The PDK used here is IHP SG13G2 with a modified .lib file: the timing, capacitance and power values were changed, while the .lef, .gds and wire RC files are unchanged. All results below are for the modified .lib, and differ from what the original PDK gives.

File: src/rtl/motor_drive_pkg.sv
// Shared motor command codes and drive-state definitions for the motor drive
// and the tracking/u-turn controller that feeds it.
package motor_drive_pkg;

  typedef logic [1:0] motor_cmd_t;

  localparam motor_cmd_t MOTOR_STOP  = 2'b00;
  localparam motor_cmd_t MOTOR_FOR   = 2'b01;
  localparam motor_cmd_t MOTOR_BACK  = 2'b10;
  localparam motor_cmd_t MOTOR_BRAKE = 2'b11;

  typedef enum logic [2:0] {
    ST_IDLE     = 3'd0,
    ST_RUN_FWD  = 3'd1,
    ST_RUN_BACK = 3'd2,
    ST_DEAD     = 3'd3,
    ST_BRAKE    = 3'd4
  } state_t;

  function automatic logic is_run(input state_t s);
    return (s == ST_RUN_FWD) || (s == ST_RUN_BACK);
  endfunction

  // Target state for a fresh command from a stopped or braked bridge.
  function automatic state_t cmd_to_state(input motor_cmd_t cmd);
    state_t s;
    case (cmd)
      MOTOR_FOR:   s = ST_RUN_FWD;
      MOTOR_BACK:  s = ST_RUN_BACK;
      MOTOR_BRAKE: s = ST_BRAKE;
      default:     s = ST_IDLE;
    endcase
    return s;
  endfunction

endpackage

File: src/rtl/motor_drive_if.sv
// Command/gate bundle between the tracking controller (master) and the
// H-bridge drive (slave).
interface motor_drive_if;
  import motor_drive_pkg::*;

  motor_cmd_t motor;
  logic       ina;
  logic       inb;
  logic       at_speed;
  logic       reversing;

  modport master (output motor, input ina, input inb, input at_speed, input reversing);
  modport slave  (input motor, output ina, output inb, output at_speed, output reversing);
endinterface

File: src/rtl/motor_drive_pwm_gen.sv
// Free-running PWM period counter with duty compare; pwm is high while the
// counter is below duty.
module motor_drive_pwm_gen #(
  parameter int PWM_PERIOD = 1000,
  parameter int DUTY_W     = 10
) (
  input  logic              clkus,
  input  logic              rst,
  input  logic [DUTY_W-1:0] duty,
  output logic              pwm
);
  localparam int CNT_W = $clog2(PWM_PERIOD + 1);
  localparam int CMP_W = (CNT_W > DUTY_W) ? CNT_W : DUTY_W;

  logic [CNT_W-1:0] pwm_cnt_reg;

  always_ff @(posedge clkus or posedge rst) begin
    if (rst) begin
      pwm_cnt_reg <= '0;
    end else if (pwm_cnt_reg == CNT_W'(PWM_PERIOD - 1)) begin
      pwm_cnt_reg <= '0;
    end else begin
      pwm_cnt_reg <= pwm_cnt_reg + CNT_W'(1);
    end
  end

  // Compare at a common width so duty == PWM_PERIOD gives a constant high.
  assign pwm = CMP_W'(pwm_cnt_reg) < CMP_W'(duty);
endmodule

File: src/rtl/motor_drive.sv
// H-bridge drive: command FSM with soft-start ramp, fixed-frequency PWM and a
// coast dead-time on direct direction reversals.
module motor_drive
  import motor_drive_pkg::*;
#(
  parameter int PWM_PERIOD    = 1000,
  parameter int DUTY_MAX      = 800,
  parameter int RAMP_STEP     = 10,
  parameter int RAMP_INTERVAL = 1000,
  parameter int DEAD_TIME     = 20000
) (
  input  logic         clkus,
  input  logic         rst,
  motor_drive_if.slave bus
);
  localparam int DUTY_W = $clog2(DUTY_MAX + 1);
  localparam int RAMP_W = $clog2(RAMP_INTERVAL + 1);
  localparam int DEAD_W = $clog2(DEAD_TIME + 1);

  state_t            state_reg, state_next;
  logic [DUTY_W-1:0] duty_reg, duty_next;
  logic [DUTY_W:0]   duty_sum;
  logic [RAMP_W-1:0] ramp_cnt_reg, ramp_cnt_next;
  logic [DEAD_W-1:0] dead_cnt_reg, dead_cnt_next;
  logic [1:0]        leg_reg, leg_next;  // {ina, inb}
  logic              stay_run;
  logic              pwm;

  always_ff @(posedge clkus or posedge rst) begin
    if (rst) begin
      state_reg    <= ST_IDLE;
      duty_reg     <= '0;
      ramp_cnt_reg <= '0;
      dead_cnt_reg <= '0;
      leg_reg      <= '0;
    end else begin
      state_reg    <= state_next;
      duty_reg     <= duty_next;
      ramp_cnt_reg <= ramp_cnt_next;
      dead_cnt_reg <= dead_cnt_next;
      leg_reg      <= leg_next;
    end
  end

  always_comb begin
    state_next = state_reg;
    if (bus.motor == MOTOR_BRAKE) begin
      state_next = ST_BRAKE;
    end else begin
      case (state_reg)
        ST_IDLE, ST_BRAKE: state_next = cmd_to_state(bus.motor);
        ST_RUN_FWD: begin
          if (bus.motor == MOTOR_STOP)      state_next = ST_IDLE;
          else if (bus.motor == MOTOR_BACK) state_next = ST_DEAD;
        end
        ST_RUN_BACK: begin
          if (bus.motor == MOTOR_STOP)     state_next = ST_IDLE;
          else if (bus.motor == MOTOR_FOR) state_next = ST_DEAD;
        end
        // Command changes during the window neither shorten nor restart it.
        ST_DEAD: begin
          if (dead_cnt_reg == DEAD_W'(DEAD_TIME - 1)) state_next = cmd_to_state(bus.motor);
        end
        default: state_next = ST_IDLE;
      endcase
    end
  end

  // Any state change (including run entry) restarts the ramp from zero duty.
  always_comb begin
    stay_run      = is_run(state_reg) && (state_next == state_reg);
    duty_sum      = {1'b0, duty_reg} + (DUTY_W + 1)'(RAMP_STEP);
    duty_next     = '0;
    ramp_cnt_next = '0;
    dead_cnt_next = '0;
    if (stay_run) begin
      if (ramp_cnt_reg == RAMP_W'(RAMP_INTERVAL - 1)) begin
        duty_next = (duty_sum > (DUTY_W + 1)'(DUTY_MAX)) ? DUTY_W'(DUTY_MAX)
                                                          : duty_sum[DUTY_W-1:0];
      end else begin
        ramp_cnt_next = ramp_cnt_reg + RAMP_W'(1);
        duty_next     = duty_reg;
      end
    end
    if ((state_reg == ST_DEAD) && (state_next == ST_DEAD)) begin
      dead_cnt_next = dead_cnt_reg + DEAD_W'(1);
    end
  end

  motor_drive_pwm_gen #(
    .PWM_PERIOD (PWM_PERIOD),
    .DUTY_W     (DUTY_W)
  ) u_pwm (
    .clkus (clkus),
    .rst   (rst),
    .duty  (duty_reg),
    .pwm   (pwm)
  );

  // Leg 1 drives ina (forward), leg 0 drives inb (backward); brake closes both.
  for (genvar gi = 0; gi < 2; gi++) begin : g_leg
    localparam state_t LEG_RUN = (gi == 1) ? ST_RUN_FWD : ST_RUN_BACK;
    assign leg_next[gi] = (state_reg == ST_BRAKE) || ((state_reg == LEG_RUN) && pwm);
  end

  assign bus.ina       = leg_reg[1];
  assign bus.inb       = leg_reg[0];
  assign bus.at_speed  = is_run(state_reg) && (duty_reg == DUTY_W'(DUTY_MAX));
  assign bus.reversing = (state_reg == ST_DEAD);
endmodule

File: src/flat_wrapper.sv
// flat-port wrapper written by rule: the top's interface ports become plain ports
module motor_drive_flat import motor_drive_pkg::*;
#(
  parameter int PWM_PERIOD    = 1000,
  parameter int DUTY_MAX      = 800,
  parameter int RAMP_STEP     = 10,
  parameter int RAMP_INTERVAL = 1000,
  parameter int DEAD_TIME     = 20000
)
  (clkus, rst, bus_motor, bus_ina, bus_inb, bus_at_speed, bus_reversing);
  motor_drive_if bus_i ();
  input  logic clkus;
  input  logic rst;
  input wire logic [$bits(bus_i.motor)-1:0] bus_motor;
  output wire logic [$bits(bus_i.ina)-1:0] bus_ina;
  output wire logic [$bits(bus_i.inb)-1:0] bus_inb;
  output wire logic [$bits(bus_i.at_speed)-1:0] bus_at_speed;
  output wire logic [$bits(bus_i.reversing)-1:0] bus_reversing;
  assign bus_i.motor = bus_motor;
  assign bus_ina = bus_i.ina;
  assign bus_inb = bus_i.inb;
  assign bus_at_speed = bus_i.at_speed;
  assign bus_reversing = bus_i.reversing;
  motor_drive #(.PWM_PERIOD(PWM_PERIOD), .DUTY_MAX(DUTY_MAX), .RAMP_STEP(RAMP_STEP), .RAMP_INTERVAL(RAMP_INTERVAL), .DEAD_TIME(DEAD_TIME)) u_core (.clkus(clkus), .rst(rst), .bus(bus_i));
endmodule
File: config.mk
export PLATFORM = ihp-sg13g2
export DESIGN_NAME = motor_drive_flat
export DESIGN_NICKNAME = d
export VERILOG_FILES = /design/src/rtl/motor_drive_pkg.sv /design/src/rtl/motor_drive_if.sv /design/src/rtl/motor_drive_pwm_gen.sv /design/src/rtl/motor_drive.sv /design/src/flat_wrapper.sv
export SDC_FILE = /design/constraint.sdc
export NUM_CORES = 1
export LEC_CHECK = 0
export BUFFER_PORTS_ARGS = -buffer_cell sg13g2_buf_1
export CAP_MARGIN = 25
export CELL_PAD_IN_SITES_DETAIL_PLACEMENT = 0
export CELL_PAD_IN_SITES_GLOBAL_PLACEMENT = 2
export CORE_AREA = 25 25 164 167
export CTS_CLUSTER_SIZE = 4
export DETAILED_ROUTE_END_ITERATION = 6
export DIE_AREA = 0 0 189 192
export LIB_FILES = /design/modified/sg13g2_stdcell_typ_1p20V_25C.lib
export PLACE_DENSITY = 0.55
export SETUP_SLACK_MARGIN = 0.5
export SYNTH_ARGS = -nofsm -noshare
export SYNTH_HDL_FRONTEND = slang
export SYNTH_SLANG_ARGS = --single-unit
File: constraint.sdc
create_clock -name clkus -period 2.05 [get_ports clkus]
set_input_delay 0.3075 -clock clkus [delete_from_list [all_inputs] [get_ports clkus]]
set_output_delay 0.3075 -clock clkus [all_outputs]
set_load 0.02 [all_outputs]
File: ihp-sg13g2_excerpts/config.mk
# From ihp-sg13g2/config.mk (excerpt)
# The design's config.mk overrides what is set with ?=.
export DONT_USE_CELLS += \
sg13g2_lgcp_1 \
sg13g2_sighold \
sg13g2_slgcp_1 \
sg13g2_dfrbp_2
export CORE_MARGIN ?= 17.5
export PLACE_DENSITY ?= 0.65
export MIN_ROUTING_LAYER    ?= Metal2
export MAX_ROUTING_LAYER    ?= Metal5
File: ihp-sg13g2_excerpts/tech.lef
# From ihp-sg13g2/lef/sg13g2_tech.lef (excerpt)
LAYER Metal2
  TYPE ROUTING ;
  DIRECTION VERTICAL ;
  PITCH 0.48 ;
  WIDTH 0.20 ;
END Metal2
LAYER Metal3
  TYPE ROUTING ;
  DIRECTION HORIZONTAL ;
  PITCH 0.42 ;
  WIDTH 0.20 ;
END Metal3
LAYER Metal4
  TYPE ROUTING ;
  DIRECTION VERTICAL ;
  PITCH 0.48 ;
  WIDTH 0.20 ;
END Metal4
LAYER Metal5
  TYPE ROUTING ;
  DIRECTION HORIZONTAL ;
  PITCH 0.42 ;
  WIDTH 0.20 ;
END Metal5
# From ihp-sg13g2/lef/sg13g2_stdcell.lef (excerpt)
SITE CoreSite
  CLASS CORE ;
  SIZE 0.48 BY 3.78 ;
END CoreSite
File: ihp-sg13g2_excerpts/setRC.tcl
# From ihp-sg13g2/setRC.tcl (excerpt)
# kohm/um and pF/um, for estimates until the routed wires are extracted.
set_layer_rc -layer Metal2 -resistance 2.53519E-03 -capacitance 1.69121E-04
set_layer_rc -layer Metal3 -resistance 1.54329E-03 -capacitance 1.82832E-04
set_layer_rc -layer Metal4 -resistance 6.31424E-04 -capacitance 1.66454E-04
set_layer_rc -layer Metal5 -resistance 6.84051E-04 -capacitance 8.57431E-05
set_wire_rc -signal -resistance 2.07259E-03 -capacitance 1.73072E-04
set_wire_rc -clock -resistance 2.48603E-03 -capacitance 1.44812E-04
File: ihp-sg13g2_excerpts/modified/cells.lib
/* Modified .lib (not the original IHP SG13G2 values) */
/* Excerpt of the modified library that the flow read. Cells: for some kinds of gate, the type with
   the most total area after synthesis of run 1. Some cells of the worst setup path after layout of
   run 1 are included. Some of that path's arcs have their delay table, with only the index points
   near the path's slews and loads. Further tables are examples, with their first few index points
   only. Everything else is left out. */
/* /design/modified/sg13g2_stdcell_typ_1p20V_25C.lib (modified) */
library (sg13g2_stdcell_typ_1p20V_25C) {
  delay_model : table_lookup;
  capacitive_load_unit (1,pf);
  leakage_power_unit : "1pW";
  time_unit : "1ns";
  voltage_unit : "1V";
  nom_voltage : 1.2;
  power_lut_template (POWER_7x7ds1) {
    variable_1 : input_transition_time;
    variable_2 : total_output_net_capacitance;
  }
  lu_table_template (TIMING_DELAY_7x7ds1) {
    variable_1 : input_net_transition;
    variable_2 : total_output_net_capacitance;
  }
  power_lut_template (passive_POWER_7x1ds1) {
    variable_1 : input_transition_time;
  }
  cell (sg13g2_a21oi_1) {
    area : 9.072;
    cell_leakage_power : 151.11;
    pin (Y) {
      direction : "output";
      function : "!((A1*A2)+B1)";
      max_capacitance : 0.3;
      timing () {
        related_pin : "A1";
        timing_sense : negative_unate;
        timing_type : combinational;
        cell_rise (TIMING_DELAY_7x7ds1) {
          index_1 ("0.0186, 0.0966");
          index_2 ("0.001, 0.0234");
          values ( \
            "0.0511321, 0.194786", \
            "0.0791861, 0.230167" \
          );
        }
      }
    }
    pin (A1) {
      direction : "input";
      capacitance : 0.00283308;
    }
    pin (A2) {
      direction : "input";
      capacitance : 0.00286652;
    }
    pin (B1) {
      direction : "input";
      capacitance : 0.00270559;
    }
  }
  cell (sg13g2_and4_1) {
    area : 14.5152;
    cell_leakage_power : 350.91;
    pin (X) {
      direction : "output";
      function : "(A*B*C*D)";
      max_capacitance : 0.3;
      timing () {
        related_pin : "A";
        timing_sense : positive_unate;
        timing_type : combinational;
        cell_rise (TIMING_DELAY_7x7ds1) {
          index_1 ("0.0186, 0.0966, 0.174");
          index_2 ("0.001, 0.0234");
          values ( \
            "0.125161, 0.216315", \
            "0.158246, 0.250154", \
            "0.185268, 0.278185" \
          );
        }
      }
    }
    pin (A) {
      direction : "input";
      capacitance : 0.00248826;
    }
    pin (B) {
      direction : "input";
      capacitance : 0.00262058;
    }
    pin (C) {
      direction : "input";
      capacitance : 0.00261575;
    }
    pin (D) {
      direction : "input";
      capacitance : 0.00262411;
    }
  }
  cell (sg13g2_buf_8) {
    area : 23.5872;
    cell_leakage_power : 1794.07;
    pin (X) {
      direction : "output";
      function : "A";
      max_capacitance : 2.4;
      timing () {
        related_pin : "A";
        timing_sense : positive_unate;
        timing_type : combinational;
        cell_rise (TIMING_DELAY_7x7ds1) {
          index_1 ("0.0966, 0.174, 0.3294");
          index_2 ("0.001, 0.1872");
          values ( \
            "0.140518, 0.251543", \
            "0.177414, 0.291384", \
            "0.230766, 0.35143" \
          );
        }
      }
    }
    pin (A) {
      direction : "input";
      capacitance : 0.00650999;
    }
  }
  cell (sg13g2_dfrbpq_1) {
    area : 48.9888;
    cell_leakage_power : 673.881;
    pin (Q) {
      direction : "output";
      function : "IQ";
      max_capacitance : 0.3;
    }
    pin (CLK) {
      direction : "input";
      capacitance : 0.00246502;
      internal_power () {
        rise_power (passive_POWER_7x1ds1) {
          index_1 ("0.0186, 0.0966");
          values ( \
            "0.00916884, 0.00884821" \
          );
        }
      }
    }
    pin (D) {
      direction : "input";
      capacitance : 0.00126346;
    }
    pin (RESET_B) {
      direction : "input";
      capacitance : 0.00452713;
    }
    ff (IQ,IQN) {
      clear : "RESET_B'";
      clocked_on : "CLK";
      next_state : "D";
    }
  }
  cell (sg13g2_dfrbpq_2) {
    area : 50.8032;
    pin (Q) {
      direction : "output";
      function : "IQ";
      max_capacitance : 0.6;
      timing () {
        related_pin : "CLK";
        timing_sense : non_unate;
        timing_type : rising_edge;
        cell_fall (TIMING_DELAY_7x7ds1) {
          index_1 ("0.0186, 0.0966");
          index_2 ("0.001, 0.0468, 0.078");
          values ( \
            "0.256866, 0.35292, 0.406911", \
            "0.314734, 0.410678, 0.464727" \
          );
        }
      }
    }
    pin (CLK) {
      direction : "input";
      capacitance : 0.00247336;
    }
    pin (D) {
      direction : "input";
      capacitance : 0.00126672;
    }
    pin (RESET_B) {
      direction : "input";
      capacitance : 0.00456634;
    }
    ff (IQ,IQN) {
      clear : "RESET_B'";
      clocked_on : "CLK";
      next_state : "D";
    }
  }
  cell (sg13g2_inv_1) {
    area : 5.4432;
    cell_leakage_power : 115.926;
    pin (Y) {
      direction : "output";
      function : "!(A)";
      max_capacitance : 0.3;
      timing () {
        related_pin : "A";
        timing_sense : negative_unate;
        timing_type : combinational;
        cell_rise (TIMING_DELAY_7x7ds1) {
          index_1 ("0.0186, 0.0966");
          index_2 ("0.001, 0.0234");
          values ( \
            "0.0248833, 0.102725", \
            "0.0481984, 0.154129" \
          );
        }
      }
    }
    pin (A) {
      direction : "input";
      capacitance : 0.00217926;
    }
  }
  cell (sg13g2_mux2_1) {
    area : 18.144;
    cell_leakage_power : 448.337;
    pin (X) {
      direction : "output";
      function : "(!S*A0)+(S*A1)";
      max_capacitance : 0.3;
      timing () {
        related_pin : "A0";
        timing_sense : positive_unate;
        timing_type : combinational;
        cell_rise (TIMING_DELAY_7x7ds1) {
          index_1 ("0.0186, 0.0966, 0.174");
          index_2 ("0.001, 0.0234");
          values ( \
            "0.130641, 0.247419", \
            "0.189366, 0.306694", \
            "0.229328, 0.348133" \
          );
        }
      }
    }
    pin (A0) {
      direction : "input";
      capacitance : 0.00289177;
    }
    pin (A1) {
      direction : "input";
      capacitance : 0.00299999;
    }
    pin (S) {
      direction : "input";
      capacitance : 0.00525232;
    }
  }
  cell (sg13g2_nand2_1) {
    area : 7.2576;
    cell_leakage_power : 132.43;
    pin (Y) {
      direction : "output";
      function : "!(A*B)";
      max_capacitance : 0.3;
    }
    pin (A) {
      direction : "input";
      capacitance : 0.00199129;
    }
    pin (B) {
      direction : "input";
      capacitance : 0.0020549;
    }
  }
  cell (sg13g2_nand4_1) {
    area : 10.8864;
    pin (Y) {
      direction : "output";
      function : "!(A*B*C*D)";
      max_capacitance : 0.3;
      timing () {
        related_pin : "D";
        timing_sense : negative_unate;
        timing_type : combinational;
        cell_fall (TIMING_DELAY_7x7ds1) {
          index_1 ("0.0966, 0.174, 0.3294");
          index_2 ("0.001, 0.0234");
          values ( \
            "0.144696, 0.38568", \
            "0.168245, 0.41687", \
            "0.202812, 0.47084" \
          );
        }
      }
    }
    pin (A) {
      direction : "input";
      capacitance : 0.00198101;
    }
    pin (B) {
      direction : "input";
      capacitance : 0.00207713;
    }
    pin (C) {
      direction : "input";
      capacitance : 0.00209006;
    }
    pin (D) {
      direction : "input";
      capacitance : 0.00206954;
    }
  }
  cell (sg13g2_nor2_1) {
    area : 7.2576;
    cell_leakage_power : 145.945;
    pin (Y) {
      direction : "output";
      function : "!(A+B)";
      max_capacitance : 0.3;
      internal_power () {
        related_pin : "B";
        rise_power (POWER_7x7ds1) {
          index_1 ("0.0186, 0.0966");
          index_2 ("0.001, 0.0234");
          values ( \
            "0.00221144, 0.00262507", \
            "0.00212886, 0.0023743" \
          );
        }
      }
    }
    pin (A) {
      direction : "input";
      capacitance : 0.00252376;
    }
    pin (B) {
      direction : "input";
      capacitance : 0.00242282;
    }
  }
  cell (sg13g2_nor3_2) {
    area : 16.3296;
    pin (Y) {
      direction : "output";
      function : "!(A+B+C)";
      max_capacitance : 0.6;
      timing () {
        related_pin : "A";
        timing_sense : negative_unate;
        timing_type : combinational;
        cell_rise (TIMING_DELAY_7x7ds1) {
          index_1 ("0.0186, 0.0966, 0.174");
          index_2 ("0.001, 0.0468, 0.078");
          values ( \
            "0.0998432, 0.392554, 0.588915", \
            "0.135693, 0.431676, 0.628748", \
            "0.156978, 0.462759, 0.659889" \
          );
        }
      }
    }
    pin (A) {
      direction : "input";
      capacitance : 0.00478054;
    }
    pin (B) {
      direction : "input";
      capacitance : 0.00477399;
    }
    pin (C) {
      direction : "input";
      capacitance : 0.00462464;
    }
  }
  cell (sg13g2_o21ai_1) {
    area : 9.072;
    cell_leakage_power : 310.268;
    pin (Y) {
      direction : "output";
      function : "!((A1+A2)*B1)";
      max_capacitance : 0.3;
      timing () {
        related_pin : "A1";
        timing_sense : negative_unate;
        timing_type : combinational;
        cell_rise (TIMING_DELAY_7x7ds1) {
          index_1 ("0.0186, 0.0966, 0.174");
          index_2 ("0.001, 0.0234");
          values ( \
            "0.10962, 0.366748", \
            "0.156371, 0.419892", \
            "0.18677, 0.465375" \
          );
        }
      }
    }
    pin (A1) {
      direction : "input";
      capacitance : 0.00310183;
    }
    pin (A2) {
      direction : "input";
      capacitance : 0.00307335;
    }
    pin (B1) {
      direction : "input";
      capacitance : 0.00295286;
    }
  }
  cell (sg13g2_or2_1) {
    area : 9.072;
    cell_leakage_power : 207.96;
    pin (X) {
      direction : "output";
      function : "(A+B)";
      max_capacitance : 0.3;
      timing () {
        related_pin : "A";
        timing_sense : positive_unate;
        timing_type : combinational;
        cell_rise (TIMING_DELAY_7x7ds1) {
          index_1 ("0.0186, 0.0966, 0.174");
          index_2 ("0.001, 0.0234");
          values ( \
            "0.0907504, 0.196969", \
            "0.150584, 0.257645", \
            "0.18917, 0.297631" \
          );
        }
      }
    }
    pin (A) {
      direction : "input";
      capacitance : 0.00244406;
    }
    pin (B) {
      direction : "input";
      capacitance : 0.00227415;
    }
  }
  cell (sg13g2_xor2_1) {
    area : 14.5152;
    cell_leakage_power : 255.047;
    pin (X) {
      direction : "output";
      function : "(A^B)";
      max_capacitance : 0.3;
      timing () {
        related_pin : "A";
        timing_sense : non_unate;
        timing_type : combinational;
        cell_rise (TIMING_DELAY_7x7ds1) {
          index_1 ("0.0186, 0.0966, 0.174");
          index_2 ("0.001, 0.0234, 0.039");
          values ( \
            "0.060488, 0.196387, 0.289464", \
            "0.0899598, 0.23048, 0.32386", \
            "0.107996, 0.259179, 0.35334" \
          );
        }
      }
      internal_power () {
        related_pin : "B";
        rise_power (POWER_7x7ds1) {
          index_1 ("0.0186, 0.0966");
          index_2 ("0.001, 0.0234");
          values ( \
            "0.00645675, 0.0060763", \
            "0.00582355, 0.0057731" \
          );
        }
      }
    }
    pin (A) {
      direction : "input";
      capacitance : 0.00603253;
    }
    pin (B) {
      direction : "input";
      capacitance : 0.00539239;
    }
  }
}
# results with the modified .lib
# == Use of the excerpt's cells after synthesis of run 1 ==
# synth_cells_by_type
cell,count,area_um2
dfrbpq_1,49,2400.5
nor2_1,42,304.8
xor2_1,17,246.8
nand2_1,24,174.2
o21ai_1,19,172.4
a21oi_1,14,127.0
nand4_1,10,108.9
inv_1,17,92.5
buf_8,3,70.8
and4_1,4,58.1
nor3_2,2,32.7
mux2_1,1,18.1
or2_1,2,18.1
types not in the excerpt (20),84,912.5
total,288,4737.2

# == Worst setup path after layout of run 1, arc by arc ==
# With extracted wires. A load is pins plus wire; the timer also models wire resistance, so a delay can differ from the table's value at that load.
# layout_launch
path_kind,flip-flop to output port
launch_clk_at_ns,0.2593
# layout_arcs
cell,pins,edge_in_out,wire_delay_in_ns,in_slew_ns,output_load_pF,cell_delay_ns
dfrbpq_2,CLK -> Q,rise -> fall,0.0000,0.0447,0.0268,0.3300
inv_1,A -> Y,fall -> rise,0.0005,0.0824,0.0163,0.1128
nand4_1,D -> Y,rise -> fall,0.0002,0.1009,0.0056,0.1957
nor3_2,A -> Y,fall -> rise,0.0000,0.1392,0.0089,0.1992
buf_8,A -> X,rise -> rise,0.0001,0.1452,0.0253,0.1783
# layout_path_end
t_arrival_ns,1.2768
required_ns,1.7425
slack_ns,0.4657

# results with the modified .lib
==> summary.md, run 1 <==
| Metric | Value |
|---|---|
| Status | `finished, final reports clean` |
| Hold buffer count at CTS | `0` |
| DRT Pass-1 Iters | `4` |
| Worst vdd ir | `about 2.8 mV` |
| Vias in the first global route | `2,118` |
| Cell Rows | `37` |
| Global-route wire length before repair | `approximately 13 mm` |
| Via Count | `just over 2,000` |
| Cells along the critical path | `inv_1, nand4_1, nor3_2, buf_8` |
| Gpl congestion | `about 0.46` |
| GRT Util Overall | `under 10%` |
| Startpoint types | `register` |
| CTS Buffer Depth | `2` |
| Worst setup margin | `roughly 0.47 ns` |
| Pleak | `roughly 1.4 uW` |
| Chip height | `between 150 and 200 microns` |
| Chip width | `around 190 microns` |
| Crit path max fanout | `6` |
| CP required | `1.74 ns` |
| Fin cells | `350` |
| Synth unique cells | `33` |
| Post-route cell area | `5590 sq um` |
| Initial core utilization | `24.5%` |
| R2r startpoint | `u_core.state_reg[0]` |
| Slew HR | `a little under nine tenths` |
| Most frequent cells in the layout | `buf_1 (39), dfrbpq_2 (26), nor2_2 (23), dfrbpq_1 (23)` |
| Cell taking the most area after synthesis | `dfrbpq_1` |
| Wire length per cell | `23.4 microns` |
| Commonest non-fill, non-tap cell in the layout | `buf_1` |
| Post-layout minimum cycle time | `roughly 1.6 ns` |
| Total of warnings raised by yosys | `1` |
| FF-to-FF setup slack | `around 0.48 ns` |
| Skew-Pair Late Insertion Delay | `roughly 0.26 ns` |
| Delay-heaviest family, CP | `simple AND/OR/NAND/NOR gates` |
| Hold Fails Final Rpt | `0` |
| Pwr dens | `317 nW/um^2` |
| Total CTS buffers | `9` |
| Die area | `36,300 sq um` |
| Final Skew | `0.00528 ns` |
| Pins Over Slew Limit | `0` |
| Grt ovf | `0` |
| DR iter-0 viols | `85` |
| Final ANT Viol Nets | `0` |
| Worst Path Arrival | `approximately 1.3 ns` |
| Syn Inst Count | `approximately 290` |
| Detailed Route WL | `~8.2 mm` |
| RSZ-0062 raised after global routing | `yes` |
| Hold EP | `u_core.state_reg[2]` |
| CP Capture Type | `output pin` |
| Ant diodes | `0` |
| Setup Slack @ Placement | `0.324 ns` |
| Port buffer count | `7` |
| Synth Net Count | `roughly 300` |
| Placed Instances | `between 300 and 400` |
| Final setup vio count | `0` |
| Worst-Margin Slew | `about 0.37 ns` |
| Pins over their fanout limit | `0` |
| Area Growth Syn to Fin | `18.0%` |
| CP max-delay cell | `dfrbpq_2` |
| Dpl cell area | `approximately 4800 sq um` |
| Largest register FFs | `15` |
| Reg-to-Reg End | `u_core.ramp_cnt_reg[9]` |
| FF-to-FF path depth | `6` |
| Seq/Total Area, Yosys | `around half` |
| #FFs+latches synth | `just under 50` |
| Synth top area cells | `dfrbpq_1 (51%), nor2_1 (6.4%), xor2_1 (5.2%), nand2_1 (3.7%), xnor2_1 (3.7%)` |
| Number of primary I/O pins | `8` |
| Setup TNS | `0 ns` |
| Max cap viols | `0` |
| Largest net degree at the start of global routing | `9` |
| Nets | `around 350` |
| Share of cells above drive strength 1 | `between 20% and 30%` |
| Tapcells | `0` |
| Initial antenna violation count | `0` |
| Hold Startpoint | `bus_motor[1]` |
| Final design utilization | `between 20 and 30%` |
| CTS Root Cell | `buf_8` |
| Final period util | `between 70% and 80%` |
| H-tree depth | `3` |
| CTS tree | `built` |
| Via/cell ratio | `about 5.9` |
| Crit path kind | `register to output pin` |
| Worst hold path class | `primary input to register` |
| Netlist Area Pre-Place | `around 4700 sq um` |
| # clock sinks | `between 40 and 50` |
| Mean Syn Cell Area | `roughly 16 sq um` |
| Drt drc | `0` |
| Dpl hpwl | `~5.7 mm` |
| FMAX | `roughly 630 MHz` |
| Max incr delay on CP | `roughly 0.33 ns` |
| Buf/Inv on CP | `2` |
| CTS clk-pin slew, worst paths | `~0.050 ns` |
| Core area | `19,300 sq um` |
| Cell depth of the worst hold path | `2` |
| Top cell type's share of synthesized area | `between 50% and 60%` |
## layer usage
layer | vias to the layer above | GRT usage (%) | share of wire (%) | routed length (microns)
Metal5 | - | 0 | 0 | 0
Metal4 | 0 | 0 | 0.64 | 52
Metal3 | 12 | 5.15 | 45 | 3650
Metal2 | 900 | 7.77 | 55 | 4480
Metal1 | 1140 | - | - | -
## stage by stage
stage,total power [uW],hold WS [ns]
global route,1840,0.332
global placement,1150,0.429
floorplan,1130,0.396
detailed placement,1140,0.431
CTS,1790,0.325
finish,1770,0.344
## final cells by class
cell class                      count  area (sq um)
Inverter                           17          98.0
Timing Repair Buffer               53           459
Fill cell                        1319         13700
Multi-Input combinational cell    215          2270
Sequential cell                    49          2450
Clock buffer                       16           314
## worst max path at each step
stage                                startpoint  cells after the start                     endpoint
global route                u_core.state_reg[0]                      6       u_core.ramp_cnt_reg[9]
floorplan                   u_core.state_reg[2]                      7      u_core.dead_cnt_reg[11]
CTS                          u_core.duty_reg[1]                      4                 bus_at_speed
global placement    u_core.u_pwm.pwm_cnt_reg[3]                      4  u_core.u_pwm.pwm_cnt_reg[9]
detailed placement  u_core.u_pwm.pwm_cnt_reg[3]                      5  u_core.u_pwm.pwm_cnt_reg[9]
finish                       u_core.duty_reg[7]                      4                 bus_at_speed
## cells by family after synthesis
logic type	after synthesis	synth area share, %
flip-flops	49	50.7
AO/OA/AOI/OAI	40	8.12
XOR/XNOR	29	8.89
buffers and inverters	24	4.40
AND/OR/NAND/NOR	145	27.5
multiplexers	1	0.383
## what timing repair did
action | in CTS | in global routing
pin swaps | 11 | 39
endpoints found under the setup margin | 40 | 44
gates resized for setup | 32 | 48
setup buffers | 13 | 18
## synthesized netlist by cell type
library cell and n:
buf_2 1, nor2_2 1, buf_4 2, dfrbpq_1 49, a21o_1 1, nand3_1 14, buf_8 3, xnor2_1 12
a221oi_1 2, a21oi_1 14, or3_1 1, and4_1 4, and3_1 2, inv_1 17, and2_1 5, nor4_1 3
nand2b_2 1, nor2_1 42, and4_2 1, o21ai_1 19, nor3_1 9, nand2b_1 12, nor4_2 1, nor2b_1 8
buf_1 1, mux2_1 1, xor2_1 17, nand4_1 10, nor3_2 2, nand3b_1 3, or2_1 2, a22oi_1 4
nand2_1 24
## where the power goes
group	internal [uW]	switching, uW
clock network	390	237
registers	1070	4.23
logic	23.6	42.3
total	1490	284
No activity file was read; power rests on OpenSTA's default activity.
==> inputs of run 2 (changes only) <==
--- a/config.mk
+++ b/config.mk
@@ -14,7 +14,7 @@
 export DETAILED_ROUTE_END_ITERATION = 6
 export DIE_AREA = 0 0 189 192
 export LIB_FILES = /design/modified/sg13g2_stdcell_typ_1p20V_25C.lib
-export PLACE_DENSITY = 0.55
+export PLACE_DENSITY = 0.57
 export SETUP_SLACK_MARGIN = 0.5
 export SYNTH_ARGS = -nofsm -noshare
 export SYNTH_HDL_FRONTEND = slang
==> constraint.sdc (replaced) <==
create_clock -name clkus -period 1.3 [get_ports clkus]
set_input_delay 0.195 -clock clkus [delete_from_list [all_inputs] [get_ports clkus]]
set_output_delay 0.195 -clock clkus [all_outputs]
set_load 0.02 [all_outputs]
# results with the modified .lib
==> run 2 against run 1 <==
  * The run now ends with setup timing unresolved
  * Setup slack got worse by 0.71 ns
  * Largest cell class unchanged
  * Core utilization up 4.7 points
  * Sequential power grew 57%
  * Critical endpoint is now u_core.dead_cnt_reg[6]
  * Global-route usage grew 0.27 points
  * Combinational power is 100% higher
  * Clock-buffer cell count is the same
  * Clock power increased by 55%
  * Clock skew shrank 0.00074 ns
==> summary.md, run 2 (synthesized netlist as in run 1, its figures left out) <==
| Metric | Value |
|---|---|
| Status | `finished, violations left` |
| Failing checks | `setup timing` |
| Cells along the critical path | `nor4_2, nand4_1, or2_1, nand3b_1, buf_2, nor2_2` |
| Post-layout minimum cycle time | `~1.5 ns` |
| Die area | `36,300 sq um (unchanged)` |
| CTS tree | `built` |
| Startpoint types | `register` |
| CTS clk-pin slew, worst paths | `0.05 ns (about the same)` |
| Final setup vio count | `46 (+46)` |
| Setup Slack @ Placement | `-0.299 ns (-0.623 ns)` |
| CP required | `1.39 ns (-0.35 ns)` |
| Cell Rows | `37 (unchanged)` |
| Final period util | `119%` |
| Pins Over Slew Limit | `0 (unchanged)` |
| Worst Path Arrival | `1.63 ns (+0.35 ns)` |
| Wire length per cell | `20.2 microns (-13%)` |
| Slew HR | `88.6% (+3.2 points)` |
| Hold buffer count at CTS | `0 (unchanged)` |
| Skew-Pair Late Insertion Delay | `0.26 ns (about the same)` |
| RSZ-0062 raised after global routing | `yes` |
| Hold Fails Final Rpt | `0 (unchanged)` |
| Dpl hpwl | `6.72 mm (+19%)` |
| Gpl congestion | `0.458 (-0.35%)` |
| Detailed Route WL | `8.88 mm (+8.6%)` |
| H-tree depth | `3 (unchanged)` |
| CTS Root Cell | `buf_8` |
| Nets | `438 (+26%)` |
| GRT Util Overall | `3.43% (+0.27 points)` |
| Area Growth Syn to Fin | `37.3%` |
| Max incr delay on CP | `0.29 ns (-0.04 ns)` |
| Via Count | `2,345 (+14%)` |
| Grt ovf | `0 (unchanged)` |
| Worst vdd ir | `5.72 mV (+100%)` |
| Global-route wire length before repair | `14.7 mm (+13%)` |
| Pwr dens | `432 nW/um^2 (+36%)` |
| Chip width | `189 microns (unchanged)` |
| Worst setup margin | `-0.243 ns (-0.709 ns)` |
| Final ANT Viol Nets | `0 (unchanged)` |
| Core area | `19,300 sq um (unchanged)` |
| Crit path kind | `register to register` |
| CP Capture Type | `register` |
| FMAX | `~650 MHz` |
| Pleak | `1.31 uW (-4.3%)` |
| Largest net degree at the start of global routing | `9 (unchanged)` |
| Chip height | `192 microns (unchanged)` |
| Buf/Inv on CP | `1 (-1)` |
| # clock sinks | `49 (unchanged)` |
| DRT Pass-1 Iters | `4 (unchanged)` |
| Number of primary I/O pins | `8 (unchanged)` |
| DR iter-0 viols | `93 (+9.4%)` |
| Worst hold path class | `primary input to register` |
| Total CTS buffers | `9 (unchanged)` |
| Share of cells above drive strength 1 | `28.5% (-0.38 points)` |
| Initial core utilization | `24.5% (unchanged)` |
| Final Skew | `0.00454 ns (-0.000740 ns)` |
| Initial antenna violation count | `0 (unchanged)` |
| Max cap viols | `0 (unchanged)` |
| Commonest non-fill, non-tap cell in the layout | `buf_1` |
| Vias in the first global route | `2,495 (+18%)` |
| Drt drc | `0 (unchanged)` |
| Ant diodes | `0 (unchanged)` |
| Delay-heaviest family, CP | `simple AND/OR/NAND/NOR gates` |
| Via/cell ratio | `5.34 (-8.9%)` |
| Dpl cell area | `5660 sq um (+18%)` |
| CP max-delay cell | `dfrbpq_2` |
| CTS Buffer Depth | `2 (unchanged)` |
| Worst-Margin Slew | `0.286 ns (-0.0804 ns)` |
| Largest register FFs | `15 (unchanged)` |
| Crit path max fanout | `5 (-1)` |
| Port buffer count | `7 (unchanged)` |
| Post-route cell area | `6500 sq um (+16%)` |
| Tapcells | `0 (unchanged)` |
| Pins over their fanout limit | `0 (unchanged)` |
| Most frequent cells in the layout | `buf_1 (117), nor2_2 (27), dfrbpq_1 (26)` |
## run 2: changes by cell type in the layout (fill, tap and decap cells not counted), moves of 3 or more
cell,change
a21oi_1,-9
buf_1,+78
dfrbpq_2,-3
nor2_2,+4
dfrbpq_1,+3
a21oi_2,+9
nor2_1,-4
buf_8,+11
## run 2: layout make-up
| type | count | area [sq um] |
|---|---|---|
| timing repair buffer | 142 | 1280 |
| fill | 1301 | 12800 |
| multi-input combinational | 215 | 2350 |
| inverter | 17 | 116 |
| sequential | 49 | 2440 |
| clock buffer | 16 | 314 |
## run 2: final timing paths
check / cells past startpoint / from / endpoint / slack [ns]
hold / removal: 3 / bus_motor[1] / u_core.state_reg[2] / 0.29
hold reg to reg: 2 / u_core.u_pwm.pwm_cnt_reg[0] / u_core.u_pwm.pwm_cnt_reg[0] / 0.50
setup / recovery: 6 / u_core.dead_cnt_reg[5] / u_core.dead_cnt_reg[6] / -0.24
setup reg to reg: 6 / u_core.dead_cnt_reg[5] / u_core.dead_cnt_reg[6] / -0.24
min in group asynchronous: 3 / rst / u_core.dead_cnt_reg[1] / 0.44
max in group asynchronous: 4 / rst / u_core.dead_cnt_reg[3] / 0.59
## run 2: worst min-delay path, delay by kind of cell
family	cells	cell delay (ns)
AND/OR/NAND/NOR	1	0.08
buffers and inverters	2	0.23
## run 2: metrics by stage
step	std cells	utilization [%]	hold slack [ns]	TNS, ns	total power (uW)
final	439	33.6	0.290	-7.80	2810
after CTS	430	32.7	0.280	-8.35	2830
after floorplan	288	-	0.313	-1.46	1790
after detailed placement	403	29.3	0.484	-8.93	1840
after global routing	439	33.6	0.312	-13.60	2910
after global placement	403	29.3	0.490	-8.88	1830
## run 2: repair_timing
action                                 in CTS  in global routing
pin swaps                                  30                 27
setup buffers                              11                  9
setup endpoints to repair                  50                 50
gates resized for setup                    50                 26
endpoints found under the hold margin       0                  0
## run 2: per-layer routing
layer	track usage [%]	wire length, microns	vias to the layer above
Metal3	5.56	3990	28
Metal4	0.0497	129	0
Metal2	8.44	4760	997
Metal5	0	0	-
Metal1	-	-	1320
## run 2: power by group
group	total, uW	switching, uW	internal, uW
Clock	974	358	615
Combinational	132	75.8	56.1
Sequential	1700	6.46	1700
